`src/rtl/pipe_pkg.sv`:
```
// Shared types and constants for the RV32 pipeline hazard/stall sequencer.
package pipe_pkg;

  typedef enum logic [1:0] {
    RUN      = 2'd0,
    STALL    = 2'd1,
    MEM_WAIT = 2'd2
  } pc_state_e;

  localparam logic [4:0] REG_ZERO = 5'd0;
  localparam int         PERF_W   = 32;

endpackage

```
`src/rtl/sat_counter.sv`:
```
// Saturating up-counter; synchronous clear wins over increment, holds at all-ones.
module sat_counter #(
  parameter int WIDTH = 32
) (
  input  logic             clk,
  input  logic             rst_n,
  input  logic             clr,
  input  logic             inc,
  output logic [WIDTH-1:0] q
);

  always_ff @(posedge clk or negedge rst_n) begin
    if (!rst_n) begin
      q <= '0;
    end else if (clr) begin
      q <= '0;
    end else if (inc && (q != '1)) begin
      q <= q + 1'b1;
    end
  end

endmodule

```
`src/rtl/pipeline_ctrl.sv`:
```
// Hazard/stall sequencer: stage enables, bubble and flush are combinational from state and inputs.
// Memory stalls freeze every stage; load-use hazards hold PC and IF/ID while EX drains a bubble.
module pipeline_ctrl
  import pipe_pkg::*;
#(
  parameter int LOAD_USE_CYCLES = 1,
  parameter int MEM_TIMEOUT     = 255
) (
  input  logic              clk,
  input  logic              rst_n,
  input  logic [4:0]        id_rs1,
  input  logic [4:0]        id_rs2,
  input  logic              id_uses_rs1,
  input  logic              id_uses_rs2,
  input  logic [4:0]        ex_rd,
  input  logic              ex_is_load,
  input  logic              ex_branch_taken,
  input  logic              mem_req,
  input  logic              mem_ready,
  input  logic              perf_clr,
  output logic              pc_en,
  output logic              if_id_en,
  output logic              id_ex_en,
  output logic              ex_mem_en,
  output logic              id_ex_bubble,
  output logic              if_id_flush,
  output logic [PERF_W-1:0] stall_cycles,
  output logic [PERF_W-1:0] flush_count,
  output logic              mem_err,
  output logic [1:0]        state_o
);

  localparam logic [3:0]  LU_RELOAD = 4'(LOAD_USE_CYCLES - 1);
  localparam logic [15:0] TIMEOUT   = 16'(MEM_TIMEOUT);

  logic        lu, ms;
  pc_state_e   state_q, state_d, ret_q, ret_d;
  logic [3:0]  cnt_q, cnt_d;
  logic [15:0] wait_q, wait_d;
  logic        en_pc, en_ifid, en_idex, en_exmem, bubble, flush, flush_inc;

  assign lu = ex_is_load && (ex_rd != REG_ZERO) &&
              ((id_uses_rs1 && (id_rs1 == ex_rd)) || (id_uses_rs2 && (id_rs2 == ex_rd)));
  assign ms = mem_req && !mem_ready;

  always_comb begin
    state_d   = state_q;
    ret_d     = ret_q;
    cnt_d     = cnt_q;
    wait_d    = wait_q;
    en_pc     = 1'b1;
    en_ifid   = 1'b1;
    en_idex   = 1'b1;
    en_exmem  = 1'b1;
    bubble    = 1'b0;
    flush     = 1'b0;
    flush_inc = 1'b0;
    case (state_q)
      RUN: begin
        if (ms) begin
          {en_pc, en_ifid, en_idex, en_exmem} = 4'b0000;
          ret_d   = RUN;
          state_d = MEM_WAIT;
        end else if (ex_branch_taken) begin
          flush     = 1'b1;
          bubble    = 1'b1;
          flush_inc = 1'b1;
        end else if (lu) begin
          en_pc   = 1'b0;
          en_ifid = 1'b0;
          bubble  = 1'b1;
          if (LOAD_USE_CYCLES > 1) begin
            cnt_d   = LU_RELOAD;
            state_d = STALL;
          end
        end
      end
      STALL: begin
        // EX already holds a bubble here, so a taken branch cannot occur.
        if (ms) begin
          {en_pc, en_ifid, en_idex, en_exmem} = 4'b0000;
          ret_d   = STALL;
          state_d = MEM_WAIT;
        end else begin
          en_pc   = 1'b0;
          en_ifid = 1'b0;
          bubble  = 1'b1;
          cnt_d   = cnt_q - 4'd1;
          if (cnt_q == 4'd1) state_d = RUN;
        end
      end
      MEM_WAIT: begin
        {en_pc, en_ifid, en_idex, en_exmem} = 4'b0000;
        if (mem_ready) begin
          wait_d  = '0;
          state_d = ret_q;
        end else if (wait_q != TIMEOUT) begin
          wait_d = wait_q + 16'd1;
        end
      end
      default: state_d = RUN;
    endcase
  end

  always_ff @(posedge clk or negedge rst_n) begin
    if (!rst_n) begin
      state_q <= RUN;
      ret_q   <= RUN;
      cnt_q   <= '0;
      wait_q  <= '0;
      mem_err <= 1'b0;
    end else begin
      state_q <= state_d;
      ret_q   <= ret_d;
      cnt_q   <= cnt_d;
      wait_q  <= wait_d;
      if (wait_d == TIMEOUT) mem_err <= 1'b1;
    end
  end

  // Reset must silence the pipeline even while inputs are still active.
  assign pc_en        = rst_n & en_pc;
  assign if_id_en     = rst_n & en_ifid;
  assign id_ex_en     = rst_n & en_idex;
  assign ex_mem_en    = rst_n & en_exmem;
  assign id_ex_bubble = rst_n & bubble;
  assign if_id_flush  = rst_n & flush;
  assign state_o      = state_q;

  sat_counter #(.WIDTH(PERF_W)) u_stall_cnt (
    .clk   (clk),
    .rst_n (rst_n),
    .clr   (perf_clr),
    .inc   (!en_pc),
    .q     (stall_cycles)
  );

  sat_counter #(.WIDTH(PERF_W)) u_flush_cnt (
    .clk   (clk),
    .rst_n (rst_n),
    .clr   (perf_clr),
    .inc   (flush_inc),
    .q     (flush_count)
  );

endmodule

```
`config.mk`:
```
export PLATFORM = ihp-sg13g2
export DESIGN_NAME = pipeline_ctrl
export DESIGN_NICKNAME = d
export VERILOG_FILES = /design/src/rtl/pipe_pkg.sv /design/src/rtl/sat_counter.sv /design/src/rtl/pipeline_ctrl.sv
export SDC_FILE = /design/constraint.sdc
export NUM_CORES = 1
export LEC_CHECK = 0
export ABC_AREA = 1
export BUFFER_PORTS_ARGS = -buffer_cell sg13g2_buf_2
export CAP_MARGIN = 40
export CORE_ASPECT_RATIO = 0.75
export CORE_MARGIN = 20
export CORE_UTILIZATION = 55
export DETAILED_ROUTE_END_ITERATION = 7
export GPL_ROUTABILITY_DRIVEN = 0
export HOLD_SLACK_MARGIN = 0.05
export PLACE_DENSITY = 0.79
export SYNTH_ARGS = -nofsm -noshare
export SYNTH_HDL_FRONTEND = slang
export SYNTH_HIERARCHICAL = 1
export SYNTH_SLANG_ARGS = --single-unit
```
`constraint.sdc`:
```
create_clock -name clk -period 7.2 [get_ports clk]
set_input_delay 1.8 -clock clk [delete_from_list [all_inputs] [get_ports clk]]
set_output_delay 1.8 -clock clk [all_outputs]
set_load 0.02 [all_outputs]
```
After elaboration in Yosys (flattened, before gate mapping)
Cells that the tools add are included.
{"block": "word_totals", "regBits": 89, "latchBits": 0, "ram_bits": 0, "romBits": 0, "out_inout_bits": 73, "memories": 0}
{"block": "classes", "add_sub_neg": 4, "n_mul": 0, "div_mod_pow": 0, "order_cmp": 0, "n_eq_ne": 13, "shift": 0, "muxes": 28, "bitwise": 5, "n_reduce_logical": 20}
{"op": "32-bit 2-to-1 mux", "count": 4}
{"op": "32-bit by 1-bit adder with 32-bit output, second input constant", "count": 2}
{"op": "32-bit != test, second input constant", "count": 2}
{"op": "16-bit 2-to-1 mux", "count": 3}
{"op": "16-bit by 1-bit adder with 16-bit output, second input constant", "count": 1}
{"op": "16-bit by 8-bit equality test with 1-bit output, second input constant", "count": 1}
{"op": "16-bit by 8-bit != test with 1-bit output, second input constant", "count": 1}
{"op": "2-bit 2-to-1 mux", "count": 6}
{"op": "5-bit equality test", "count": 2}
{"op": "1-bit 2-to-1 mux", "count": 10}
{"op": "1-bit logical AND", "count": 7}
{"op": "2-bit != test, second input constant", "count": 3}
{"op": "1-bit case mux with 2 select lines", "count": 3}
{"op": "2-bit case mux with 3 select lines", "count": 1}
{"op": "3-bit AND reduction", "count": 2}
{"op": "2-bit nonzero test", "count": 3}
{"op": "5-bit nonzero test", "count": 1}
{"op": "1-bit bitwise AND", "count": 4}
{"op": "4-bit by 1-bit equality test with 1-bit output, second input constant", "count": 1}
{"op": "2-bit case mux with 2 select lines", "count": 1}
{"op": "2-bit OR reduction", "count": 2}
{"op": "4-bit by 1-bit subtractor with 4-bit output, second input constant", "count": 1}
{"op": "3-bit != test, second input constant", "count": 1}
{"op": "2-bit by 1-bit equality test with 1-bit output, second input constant", "count": 1}
{"op": "6 further kinds", "count": 7}

Longest topological paths before layout
Gate-level depths: netlist of run 1.
{"block": "depth", "word_depth": 12, "depth_mapped": 18}

Modules after synthesis
The synthesis of run 1 kept the hierarchy.
{"module": "sat_counter", "instances": 2, "cells_per_inst": 259, "area_per_inst_um2": 3389.3, "seq_area_each_um2": 1567.6}
{"module": "pipeline_ctrl", "instances": 1, "cells_per_inst": 213, "area_per_inst_um2": 2770.5, "seq_area_each_um2": 1175.7}

Worst setup path after synthesis of run 1
Ideal clock, no wire load.
{"block": "synth_path", "path_type": "input port to output port", "start": "input ex_rd[3]", "end": "output pc_en", "arrival_time_ns": 2.894, "t_required_ns": 5.400, "path_slack_ns": 2.506, "path_stages": 10, "path_cell_list": "inv_1 > a22oi_1 > o21ai_1 > nor3_1 > nand3_1 > nand2_1 > nand3_1 > a221oi_1 > nor2_1 > buf_1"}
{"block": "synth_between", "elab_chain_len": 9, "elab_cells_between_ends": 13, "cone_classes": "eq/ne (2); mux (4); bitwise (1); reduce/logical (6)"}
{"element": "from (decl)", "line_no": "pipeline_ctrl.sv:15", "text": "input logic [4:0] ex_rd,"}
{"element": "5-bit equality test", "line_no": "pipeline_ctrl.sv:43", "text": "((id_uses_rs1 && (id_rs1 == ex_rd)) || (id_uses_rs2 && (id_rs2 == ex_rd)));"}
{"element": "1-bit logical AND", "line_no": "pipeline_ctrl.sv:43"}
{"element": "1-bit logical OR", "line_no": "pipeline_ctrl.sv:43"}
{"element": "1-bit logical AND (*)", "line_no": "pipeline_ctrl.sv:42", "text": "assign lu = ex_is_load && (ex_rd != REG_ZERO) &&"}
{"element": "1-bit 2-to-1 mux (*) (3 in series)"}
{"element": "1-bit case mux with 2 select lines (*)"}
{"element": "1-bit bitwise AND (*)"}
{"element": "to (decl)", "line_no": "pipeline_ctrl.sv:21", "text": "output logic pc_en,"}
Every way passes the cells marked *; elsewhere a longest branch is shown, timed or not.

Worst setup path after layout of run 1
{"block": "layout_path", "start": "input ex_rd[3]", "end": "output if_id_en"}
{"block": "layout_between", "elab_chain_len": 9, "elab_cells_between_ends": 13, "cone_classes": "eq/ne (2); mux (4); bitwise (1); reduce/logical (6)"}
{"element": "5-bit equality test", "line_no": "pipeline_ctrl.sv:43"}
{"element": "1-bit logical AND", "line_no": "pipeline_ctrl.sv:43"}
{"element": "1-bit logical OR", "line_no": "pipeline_ctrl.sv:43"}
{"element": "1-bit logical AND (*)", "line_no": "pipeline_ctrl.sv:42"}
{"element": "1-bit 2-to-1 mux (*)", "line_no": "pipeline_ctrl.sv:68", "text": "end else if (lu) begin"}
{"element": "1-bit 2-to-1 mux (*)", "line_no": "pipeline_ctrl.sv:64", "text": "end else if (ex_branch_taken) begin"}
{"element": "1-bit 2-to-1 mux (*)", "line_no": "pipeline_ctrl.sv:60", "text": "if (ms) begin"}
{"element": "1-bit case mux with 2 select lines (*)", "line_no": "pipeline_ctrl.sv:58", "text": "case (state_q)"}
{"element": "1-bit bitwise AND (*)", "line_no": "pipeline_ctrl.sv:123", "text": "assign if_id_en = rst_n & en_ifid;"}
{"element": "to (decl)", "line_no": "pipeline_ctrl.sv:22", "text": "output logic if_id_en,"}
Marks and branches as above.

==> out/results.txt, run 1 <==
status: finished, violations left
failing checks: max-fanout violations
Comb pwr share: 0.082
Netlist cell types: 26
total leakage power: 393 nW
largest area contributor in the netlist: dfrbpq_1
Setup crit end kind: primary output
share of layout cells above drive strength 1: 0.159
Seq/Total Area, Yosys: 0.451
DRC errors left: 0
Mapped Nets: 755
kind of critical path: in -> out
flop-to-flop setup slack: 3.42 ns
first-pass GRT wire length: 31900 µm
port bufs: 96
synth warn: 5
Max Fclk: 0.201 GHz
vias in the first global route: 5063
Peak VDD IR: 2050 µV
worst-path fanout max: 6
r2r worst-path depth: 18
switch share: 0.182
Reg power frac: 0.544
number of nets with antenna violations after routing: 0
Power Internal: 1.07 mW
clock buffer count from CTS: 17
Synth area leaders: dfrbpq_1, nand2_1, nand3_1, nor3_1, nor2_1
#FFs+latches synth: 88
post-cts resize count: 0
pins over their fanout limit: 1
Initial Utilization: 0.574
Clock power frac: 0.374
setup_tns: 0 ns
NetSw: 0.238 mW
Total Power: 1.30 mW
post-CTS setup buffer count: 0
post-synthesis simple-gate area fraction: 0.426
clock sinks: 88
Worst R2R Start: u_stall_cnt/q[0]
CP Launch Type: input port
Clock Tree Root: buf_8
multi-input logic area: 4530 µm²
fin crit period: 4.96 ns
Hold Crit Start: cnt_q[3]
Final Max Slew Viols: 0
largest net degree at the start of global routing: 17
ANT cells: 0
Die ar.: 29600 µm²
Die Width: 192 µm
share of the synthesized area in the top cell type: 0.451
RSZ-0062 raised after global routing: no
via count: 5257
Util after Layout: 0.684
most frequent cells in the layout: nand2_1, inv_1, buf_2
hold_buf cts: 0
worst min path class: reg -> reg
P&R area growth vs syn: 19.1%
Compound-Gate Fraction of Synth Area: 0.0218
post-DP HPWL: 15700 µm
final period utilization: 0.690
Synth Instances: 731
Hold EP: cnt_q[3]
Longest Clk Path Bufs: 2
CTS tree: done
Worst Skew: 0.00755 ns
mux share of post-synthesis cell area: 0
fill cell count: 822
synthesized area per cell: 13.1 µm²
per-cell routed wire length: 22.8 µm
Slew headroom: 0.795
antenna violations before repair: 0
Sequential cell area: 4310 µm²
largest family of logic cells by synthesized area: simple AND/OR/NAND/NOR gates
xor/xnor share of the synthesized area: 0.0258
total grt overflow: 0
Final Hold Viols: 0
Core Footprint: 16600 µm²
drt via density: 6.00
overall global routing resource usage: 0.0918
final net count: 894
1st-pass router iterations: 5
CTS clk-pin slew, worst paths: 0.03 ns
Post-Route WL: 20000 µm
chip height: 154 µm
commonest non-fill, non-tap cell in the layout: nand2_1
Worst EP arrival: 3.16 ns
Min-Delay Path Depth: 1
H-tree levels: 4
Max Cap Violations: 0
Clock Latency Late Sink: 0.30 ns
tap cells: 0
Req. time, crit path: 5.40 ns
Least-Margin Pin Slew: 0.515 ns
Worst R2R End: u_stall_cnt/q[1]
DRT iter0 DRCs: 330
IO Count: 97
endpoints failing setup: 0
Rows: 29
Fin Hold WS: 0.278 ns
Post-Syn Area: 9550 µm²
power per cell area: 115 nW/µm²
power by group through the flow:
stage	sequential [mW]	clock [mW]	combinational [mW]
final	0.709	0.487	0.107
after global placement	0.714	0	0.102
after floorplan	0.716	0	0.0626
after global routing	0.711	0.512	0.119
after CTS	0.709	0.493	0.108
after detailed placement	0.715	0	0.107
critical path: stages:
cell and delay, ns:
buf_2 0.06, inv_1 0.08, o21ai_1 0.09, nor3_1 0.13, nand4_1 0.14, nand2_1 0.07, nand3_1 0.09, a221oi_1 0.45
nor2_1 0.12, buf_2 0.13
through the flow:
stage / area [µm²] / instances / setup slack, ns
floorplan: 9550 / 731 / 2.51
global placement: 10600 / 851 / 2.35
detailed placement: 10600 / 851 / 2.24
CTS: 11400 / 876 / 2.24
global route: 11400 / 876 / 2.10
finish: 11400 / 876 / 2.24
per-layer routing:
layer   global-route usage  wire, µm
Metal2               0.242     11000
Metal3               0.132      7890
Metal5                   0         0
Metal4             0.00589      1070
cell type report:
cell class | count | area share
clock buffer | 17 | 0.0659
multi-input combinational | 524 | 0.398
timing repair buffer | 146 | 0.108
sequential | 88 | 0.379
inverter | 93 | 0.0447
clock inverter | 8 | 0.00383
synth_stat cells:
library cell / number
a21oi_1: 12
nor3_1: 66
nor4_1: 6
o21ai_1: 7
nand2_2: 7
and2_1: 2
nand2_1: 196
xnor2_1: 10
nor2b_1: 1
dfrbpq_1: 88
nand3b_1: 1
a221oi_1: 1
xor2_1: 7
nor2_1: 82
inv_1: 92
nand2b_1: 6
nand4_1: 21
buf_1: 21
a22oi_1: 2
buf_2: 4
nand3_1: 79
inv_2: 1
nor3_2: 14
nor2_2: 3
buf_4: 1
nor2b_2: 1
cell families (layout without fill, tap and decap cells):
group           Yosys count  after routing
compound gates           22             22
flops                    88             88
simple gates            485            485
xor+xnor                 17             17
buf+inv                 119            264
state kept, by name, indices dropped and copies added, names as in the netlist:
signal and count:
u_flush_cnt/q 32, u_stall_cnt/q 32, state_o 2, cnt_q 4, wait_q 16, mem_err 1, ret_q 1
how the worst max path moves through the flow:
stage	slack, ns	endpoint	startpoint
floorplan	2.51	pc_en	ex_rd[3]
global placement	2.35	pc_en	ex_rd[3]
detailed placement	2.24	if_id_en	ex_rd[3]
CTS	2.24	if_id_en	ex_rd[3]
global route	2.10	pc_en	ex_rd[3]
finish	2.24	if_id_en	ex_rd[3]
Note: power is estimated with default switching activity, not from simulation.
==> run 2, diff against run 1 <==
--- a/config.mk
+++ b/config.mk
@@ -10,7 +10,7 @@
 export CAP_MARGIN = 40
 export CORE_ASPECT_RATIO = 0.75
 export CORE_MARGIN = 20
-export CORE_UTILIZATION = 55
+export CORE_UTILIZATION = 52
 export DETAILED_ROUTE_END_ITERATION = 7
 export GPL_ROUTABILITY_DRIVEN = 0
 export HOLD_SLACK_MARGIN = 0.05
==> constraint.sdc (replaced) <==
create_clock -name clk -period 4.2 [get_ports clk]
set_input_delay 1.05 -clock clk [delete_from_list [all_inputs] [get_ports clk]]
set_output_delay 1.05 -clock clk [all_outputs]
set_load 0.02 [all_outputs]
==> run 2 against run 1 <==
Net effect:
- highest routed layer unchanged
- the flow still finishes with violations (max-fanout violations)
- critical path depth up 9
- clock skew down 0.00062 ns
- critical endpoint is now u_flush_cnt/q[19]
- global-route usage down 0.20 points
- largest cell class unchanged
==> out/results.txt, run 2 (synthesized netlist as in run 1, its figures left out) <==
Slew headroom: 0.799 (was 0.795)
Regs by FF count: u_flush_cnt/q x32, u_stall_cnt/q x32, wait_q x16 (unchanged)
overall global routing resource usage: 0.0898 (was 0.0918)
Worst EP arrival: 3.95 ns (was 3.16 ns)
total leakage power: 456 nW (was 393 nW)
Final Max Slew Viols: 0 (unchanged)
Clock Latency Late Sink: 0.29 ns (was 0.30 ns)
CP cell instances: nand2_2 > nor3_2 > nand4_1 > nor3_2 > nand4_1 > nor3_2 > nand4_1 > nor3_2 > nand4_1 > nor3_2 > nand4_1 > nor3_2 > nand3_1 > nand2_2 > buf_1 > buf_1 > buf_1 > nand3_1 > nand2_1 (was buf_2 > inv_1 > o21ai_1 > nor3_1 > nand4_1 > nand2_1 > nand3_1 > a221oi_1 > nor2_1 > buf_2)
P&R area growth vs syn: 19.2% (was 19.1%)
fin crit period: 3.78 ns
placed cell count: 852 (was 851)
DRC errors left: 0 (unchanged)
number of nets with antenna violations after routing: 0 (unchanged)
Peak VDD IR: 7810 µV (was 2050 µV)
vias in the first global route: 5232 (was 5063)
Worst R2R Start: u_flush_cnt/q[0] (was u_stall_cnt/q[0])
flop-to-flop setup slack: 0.42 ns (was 3.42 ns)
Clock Tree Root: buf_8 (unchanged)
clock sinks: 88 (unchanged)
clock buffer count from CTS: 17 (unchanged)
Setup WS pre-CTS: 0.513 ns (was 2.24 ns)
total grt overflow: 0 (unchanged)
Hold Crit Start: cnt_q[3] (unchanged)
drt via density: 6.13 (was 6.00)
Req. time, crit path: 4.38 ns (was 5.40 ns)
Post-Route WL: 20600 µm (was 20000 µm)
Setup crit end kind: flip-flop (was primary output)
tap cells: 0 (unchanged)
via count: 5378 (was 5257)
post-cts resize count: 0 (unchanged)
endpoints failing setup: 0 (unchanged)
Slowest-stage cell, CP: nand4_1 (was a221oi_1)
Max Fclk: 0.265 GHz
per-cell routed wire length: 23.4 µm (was 22.8 µm)
Longest Clk Path Bufs: 2 (unchanged)
commonest non-fill, non-tap cell in the layout: nand2_1 (unchanged)
worst-path fanout max: 8 (was 6)
power per cell area: 197 nW/µm² (was 115 nW/µm²)
Die ar.: 30900 µm² (was 29600 µm²)
kind of critical path: reg -> reg (was in -> out)
final net count: 895 (was 894)
ANT cells: 0 (unchanged)
DRT iter0 DRCs: 290 (was 330)
Initial Utilization: 0.540 (was 0.574)
multi-input logic area: 4530 µm² (unchanged)
Hold EP: cnt_q[3] (unchanged)
non-filler cells, final: 877 (was 876)
largest net degree at the start of global routing: 17 (unchanged)
Worst path max stage delay: 0.27 ns (was 0.45 ns)
first-pass GRT wire length: 32900 µm (was 31900 µm)
Final Hold Viols: 0 (unchanged)
most frequent cells in the layout: nand2_1, inv_1, buf_2 (unchanged)
worst min path class: reg -> reg (unchanged)
cell mode on critical path: nor3_2 (was buf_2)
port bufs: 96 (unchanged)
post-DP HPWL: 16100 µm (was 15700 µm)
Rows: 30 (was 29)
Max Cap Violations: 0 (unchanged)
Core Footprint: 17700 µm² (was 16600 µm²)
r2r worst-path depth: 19 (was 18)
1st-pass router iterations: 5 (unchanged)
Min-Delay Path Depth: 1 (unchanged)
CP Launch Type: flip-flop (was input port)
CP Buf/Inv Count: 3 (unchanged)
failing checks: max-fanout violations (unchanged)
CTS tree: done (unchanged)
Sequential cell area: 4310 µm² (unchanged)
hold_buf cts: 0 (unchanged)
setup_tns: 0 ns (unchanged)
antenna violations before repair: 0 (unchanged)
share of layout cells above drive strength 1: 0.160 (was 0.159)
H-tree levels: 4 (unchanged)
IO Count: 97 (unchanged)
pins over their fanout limit: 1 (unchanged)
Die Width: 196 µm (was 192 µm)
crit-path leading delay family: simple AND/OR/NAND/NOR gates (unchanged)
status: finished, violations left (unchanged)
CTS clk-pin slew, worst paths: 0.03 ns (about the same)
Worst R2R End: u_flush_cnt/q[19] (was u_stall_cnt/q[1])
worst setup margin: 0.425 ns (was 2.24 ns)
post-CTS setup buffer count: 0 (unchanged)
chip height: 157 µm (was 154 µm)
fill cell count: 928 (was 822)
Worst Skew: 0.00693 ns (was 0.00755 ns)
Least-Margin Pin Slew: 0.505 ns (was 0.515 ns)
final period utilization: 0.899
RSZ-0062 raised after global routing: no (unchanged)
[run 2: cell types whose count changed in the layout (fill, tap and decap cells not counted)]
cell | before | now
buf_2 | 96 | 97
[run 2: through the flow]
step / hold slack, ns / instance area, µm² / power, mW / utilization
6_report: 0.284 / 11400 / 2.25 / 0.643
5_1_grt: 0.297 / 11400 / 2.31 / 0.643
4_1_cts: 0.284 / 11400 / 2.25 / 0.643
3_5_place_dp: 0.272 / 10600 / 1.41 / 0.599
3_3_place_gp: 0.270 / 10600 / 1.40 / 0.599
2_1_floorplan: 0.257 / 9550 / 1.33 / -
[run 2: cell type report]
cell class | instances | area share
Sequential cell | 88 | 0.379
Clock buffer | 17 | 0.0658
Inverter | 93 | 0.0446
Clock inverter | 8 | 0.00383
Timing Repair Buffer | 147 | 0.109
Multi-Input combinational cell | 524 | 0.398
[run 2: how the worst max path moves through the flow]
stage,from,end,slack [ns],cells after the start
global placement,u_flush_cnt/q[0],u_flush_cnt/q[23],0.72,19
floorplan,ex_rd[3],pc_en,1.01,10
detailed placement,u_flush_cnt/q[0],u_flush_cnt/q[19],0.51,19
finish,u_flush_cnt/q[0],u_flush_cnt/q[19],0.42,19
CTS,u_flush_cnt/q[0],u_flush_cnt/q[19],0.50,19
global route,u_stall_cnt/q[0],u_stall_cnt/q[5],0.09,19
[run 2: metal layers]
layer | part of all wire | wire length [µm] | vias to the layer above | track usage
Metal1 | - | - | 2719 | -
Metal2 | 0.52 | 10700 | 2505 | 0.236
Metal3 | 0.44 | 9090 | 154 | 0.136
Metal4 | 0.038 | 780 | 0 | 0.000297
Metal5 | 0 | 0 | - | 0
[run 2: power breakdown]
group	total [mW]	switching (mW)	internal, mW
registers	1.22	0.0253	1.19
logic	0.188	0.126	0.0612
clock network	0.843	0.268	0.575
==> run 3, diff against run 2 <==
--- a/config.mk
+++ b/config.mk
@@ -15,6 +15,7 @@
 export GPL_ROUTABILITY_DRIVEN = 0
 export HOLD_SLACK_MARGIN = 0.05
 export PLACE_DENSITY = 0.79
+export SKIP_LAST_GASP = 1
 export SYNTH_ARGS = -nofsm -noshare
 export SYNTH_HDL_FRONTEND = slang
 export SYNTH_HIERARCHICAL = 1
==> constraint.sdc (replaced) <==
create_clock -name clk -period 4.2 [get_ports clk]
set_input_delay 1.05 -clock clk [delete_from_list [all_inputs] [get_ports clk]]
set_output_delay 1.05 -clock clk [all_outputs]
set_load 0.05 [all_outputs]
==> run 3 against run 2 <==
Net effect:
- the flow still finishes with violations (max-fanout violations)
- clock-buffer cell count unchanged
- core utilization about the same
- die area unchanged
- power up 0.42%
- sequential share of layout area about the same
- combinational power up 7%
- global-route usage down 0.21 points
- non-clock buffer count unchanged
- register-to-register slack better by 0.24 ns
- clock power down 0.5%
==> out/results.txt, run 3 (synthesized netlist as in run 1, its figures left out) <==
status: finished, violations left (unchanged)
failing checks: max-fanout violations (unchanged)
final period utilization: 0.843 (was 0.899)
1st-pass router iterations: 5 (unchanged)
Clock Tree Root: buf_8 (unchanged)
commonest non-fill, non-tap cell in the layout: nand2_1 (unchanged)
setup_tns: 0 ns (unchanged)
Min-Delay Path Depth: 1 (unchanged)
Core Footprint: 17700 µm² (unchanged)
share of layout cells above drive strength 1: 0.158 (was 0.160)
Longest Clk Path Bufs: 2 (unchanged)
flop-to-flop setup slack: 0.66 ns (was 0.42 ns)
Worst Skew: 0.00449 ns (was 0.00693 ns)
IO Count: 97 (unchanged)
CP Launch Type: flip-flop (unchanged)
Worst EP arrival: 3.71 ns (was 3.95 ns)
placed cell count: 852 (unchanged)
fill cell count: 918 (was 928)
Post-Route WL: 20100 µm (was 20600 µm)
Die ar.: 30900 µm² (unchanged)
Max Cap Violations: 0 (unchanged)
antenna violations before repair: 0 (unchanged)
Hold Crit Start: cnt_q[3] (unchanged)
Peak VDD IR: 4680 µV (was 7810 µV)
Die Width: 196 µm (unchanged)
Worst R2R End: u_flush_cnt/q[19] (unchanged)
r2r worst-path depth: 18 (was 19)
CTS tree: done (unchanged)
worst-path fanout max: 8 (unchanged)
Util after Layout: 0.643 (about the same)
Clock Latency Late Sink: 0.29 ns (about the same)
clock sinks: 88 (unchanged)
H-tree levels: 4 (unchanged)
DRT iter0 DRCs: 292 (was 290)
non-filler cells, final: 877 (unchanged)
largest net degree at the start of global routing: 17 (unchanged)
vias in the first global route: 5076 (was 5232)
Max Fclk: 0.283 GHz (was 0.265 GHz)
Req. time, crit path: 4.37 ns (was 4.38 ns)
Initial Utilization: 0.540 (unchanged)
per-cell routed wire length: 23.0 µm (was 23.4 µm)
final instance area: 11400 µm² (about the same)
P&R area growth vs syn: 19.2% (about the same)
kind of critical path: reg -> reg (unchanged)
hold_buf cts: 0 (unchanged)
RSZ-0062 raised after global routing: no (unchanged)
Least-Margin Pin Slew: 0.456 ns (was 0.505 ns)
port bufs: 96 (unchanged)
total grt overflow: 0 (unchanged)
Final Max Slew Viols: 0 (unchanged)
overall global routing resource usage: 0.0876 (was 0.0898)
Setup crit end kind: flip-flop (unchanged)
drt via density: 6.03 (was 6.13)
power per cell area: 198 nW/µm² (was 197 nW/µm²)
post-cts resize count: 0 (unchanged)
tap cells: 0 (unchanged)
post-CTS setup buffer count: 0 (unchanged)
chip height: 157 µm (unchanged)
Worst R2R Start: u_flush_cnt/q[0] (unchanged)
via count: 5291 (was 5378)
Hold EP: cnt_q[3] (unchanged)
first-pass GRT wire length: 31900 µm (was 32900 µm)
post-DP HPWL: 16000 µm (was 16100 µm)
placed cell areas: 10600 µm² (about the same)
worst min path class: reg -> reg (unchanged)
total leakage power: 454 nW (was 456 nW)
Fin Hold WS: 0.282 ns (was 0.284 ns)
final net count: 895 (unchanged)
number of nets with antenna violations after routing: 0 (unchanged)
DRC errors left: 0 (unchanged)
Rows: 30 (unchanged)
clock buffer count from CTS: 17 (unchanged)
Slew headroom: 0.818 (was 0.799)
fin crit period: 3.54 ns (was 3.78 ns)
Regs by FF count: u_flush_cnt/q x32, u_stall_cnt/q x32, wait_q x16 (unchanged)
ANT cells: 0 (unchanged)
endpoints failing setup: 0 (unchanged)
Final Hold Viols: 0 (unchanged)
pins over their fanout limit: 1 (unchanged)
most frequent cells in the layout: nand2_1, inv_1, buf_2 (unchanged)
CTS clk-pin slew, worst paths: 0.03 ns (about the same)
run 3: layout make-up:
type,instances,area (µm²),share of cell area
Multi-Input combinational cell,524,4530,0.398
Clock buffer,17,749,0.0658
Clock inverter,8,43.5,0.00383
Timing Repair Buffer,147,1240,0.109
Sequential cell,88,4310,0.379
Inverter,93,508,0.0446
run 3: layer usage:
metal | vias up | routed length (µm) | GRT usage
Metal4 | 0 | 525 | 0.000148
Metal3 | 141 | 9210 | 0.141
Metal5 | - | 0 | 0
Metal2 | 2446 | 10400 | 0.219
Metal1 | 2704 | - | -
run 3: critical path, stage by stage (launching register included):
cell      delay (ns)
dfrbpq_1        0.23
nand2_2         0.09
nor3_2          0.13
nand4_1         0.24
nor3_2          0.18
nand4_1         0.23
nor3_2          0.18
nand4_1         0.28
nor3_2          0.19
nand4_1         0.21
nor3_2          0.17
nand4_1         0.26
nor3_2          0.15
nand3_1         0.22
nand2_2         0.11
buf_1           0.18
buf_1           0.21
nand3_1         0.12
nand2_1         0.06
run 3: power by group:
| group | internal, mW | switching [mW] |
|---|---|---|
| combinational | 0.0609 | 0.141 |
| clock | 0.575 | 0.263 |
| sequential | 1.19 | 0.0247 |
| total | 1.83 | 0.429 |
run 3: worst max path at each step:
stage	depth (start not counted)	start	slack [ns]	end
2_1_floorplan	10	ex_rd[3]	0.81	pc_en
3_3_place_gp	18	u_flush_cnt/q[0]	0.80	u_flush_cnt/q[23]
3_5_place_dp	18	u_flush_cnt/q[1]	0.68	u_flush_cnt/q[24]
4_1_cts	18	u_flush_cnt/q[0]	0.66	u_flush_cnt/q[24]
5_1_grt	18	u_flush_cnt/q[0]	0.21	u_flush_cnt/q[19]
6_report	18	u_flush_cnt/q[0]	0.66	u_flush_cnt/q[19]
run 3: through the flow:
stage	setup WS, ns	power, mW
2_1_floorplan	0.813	1.35
6_report	0.661	2.26
3_3_place_gp	0.800	1.42
4_1_cts	0.665	2.27
5_1_grt	0.214	2.32
3_5_place_dp	0.684	1.43
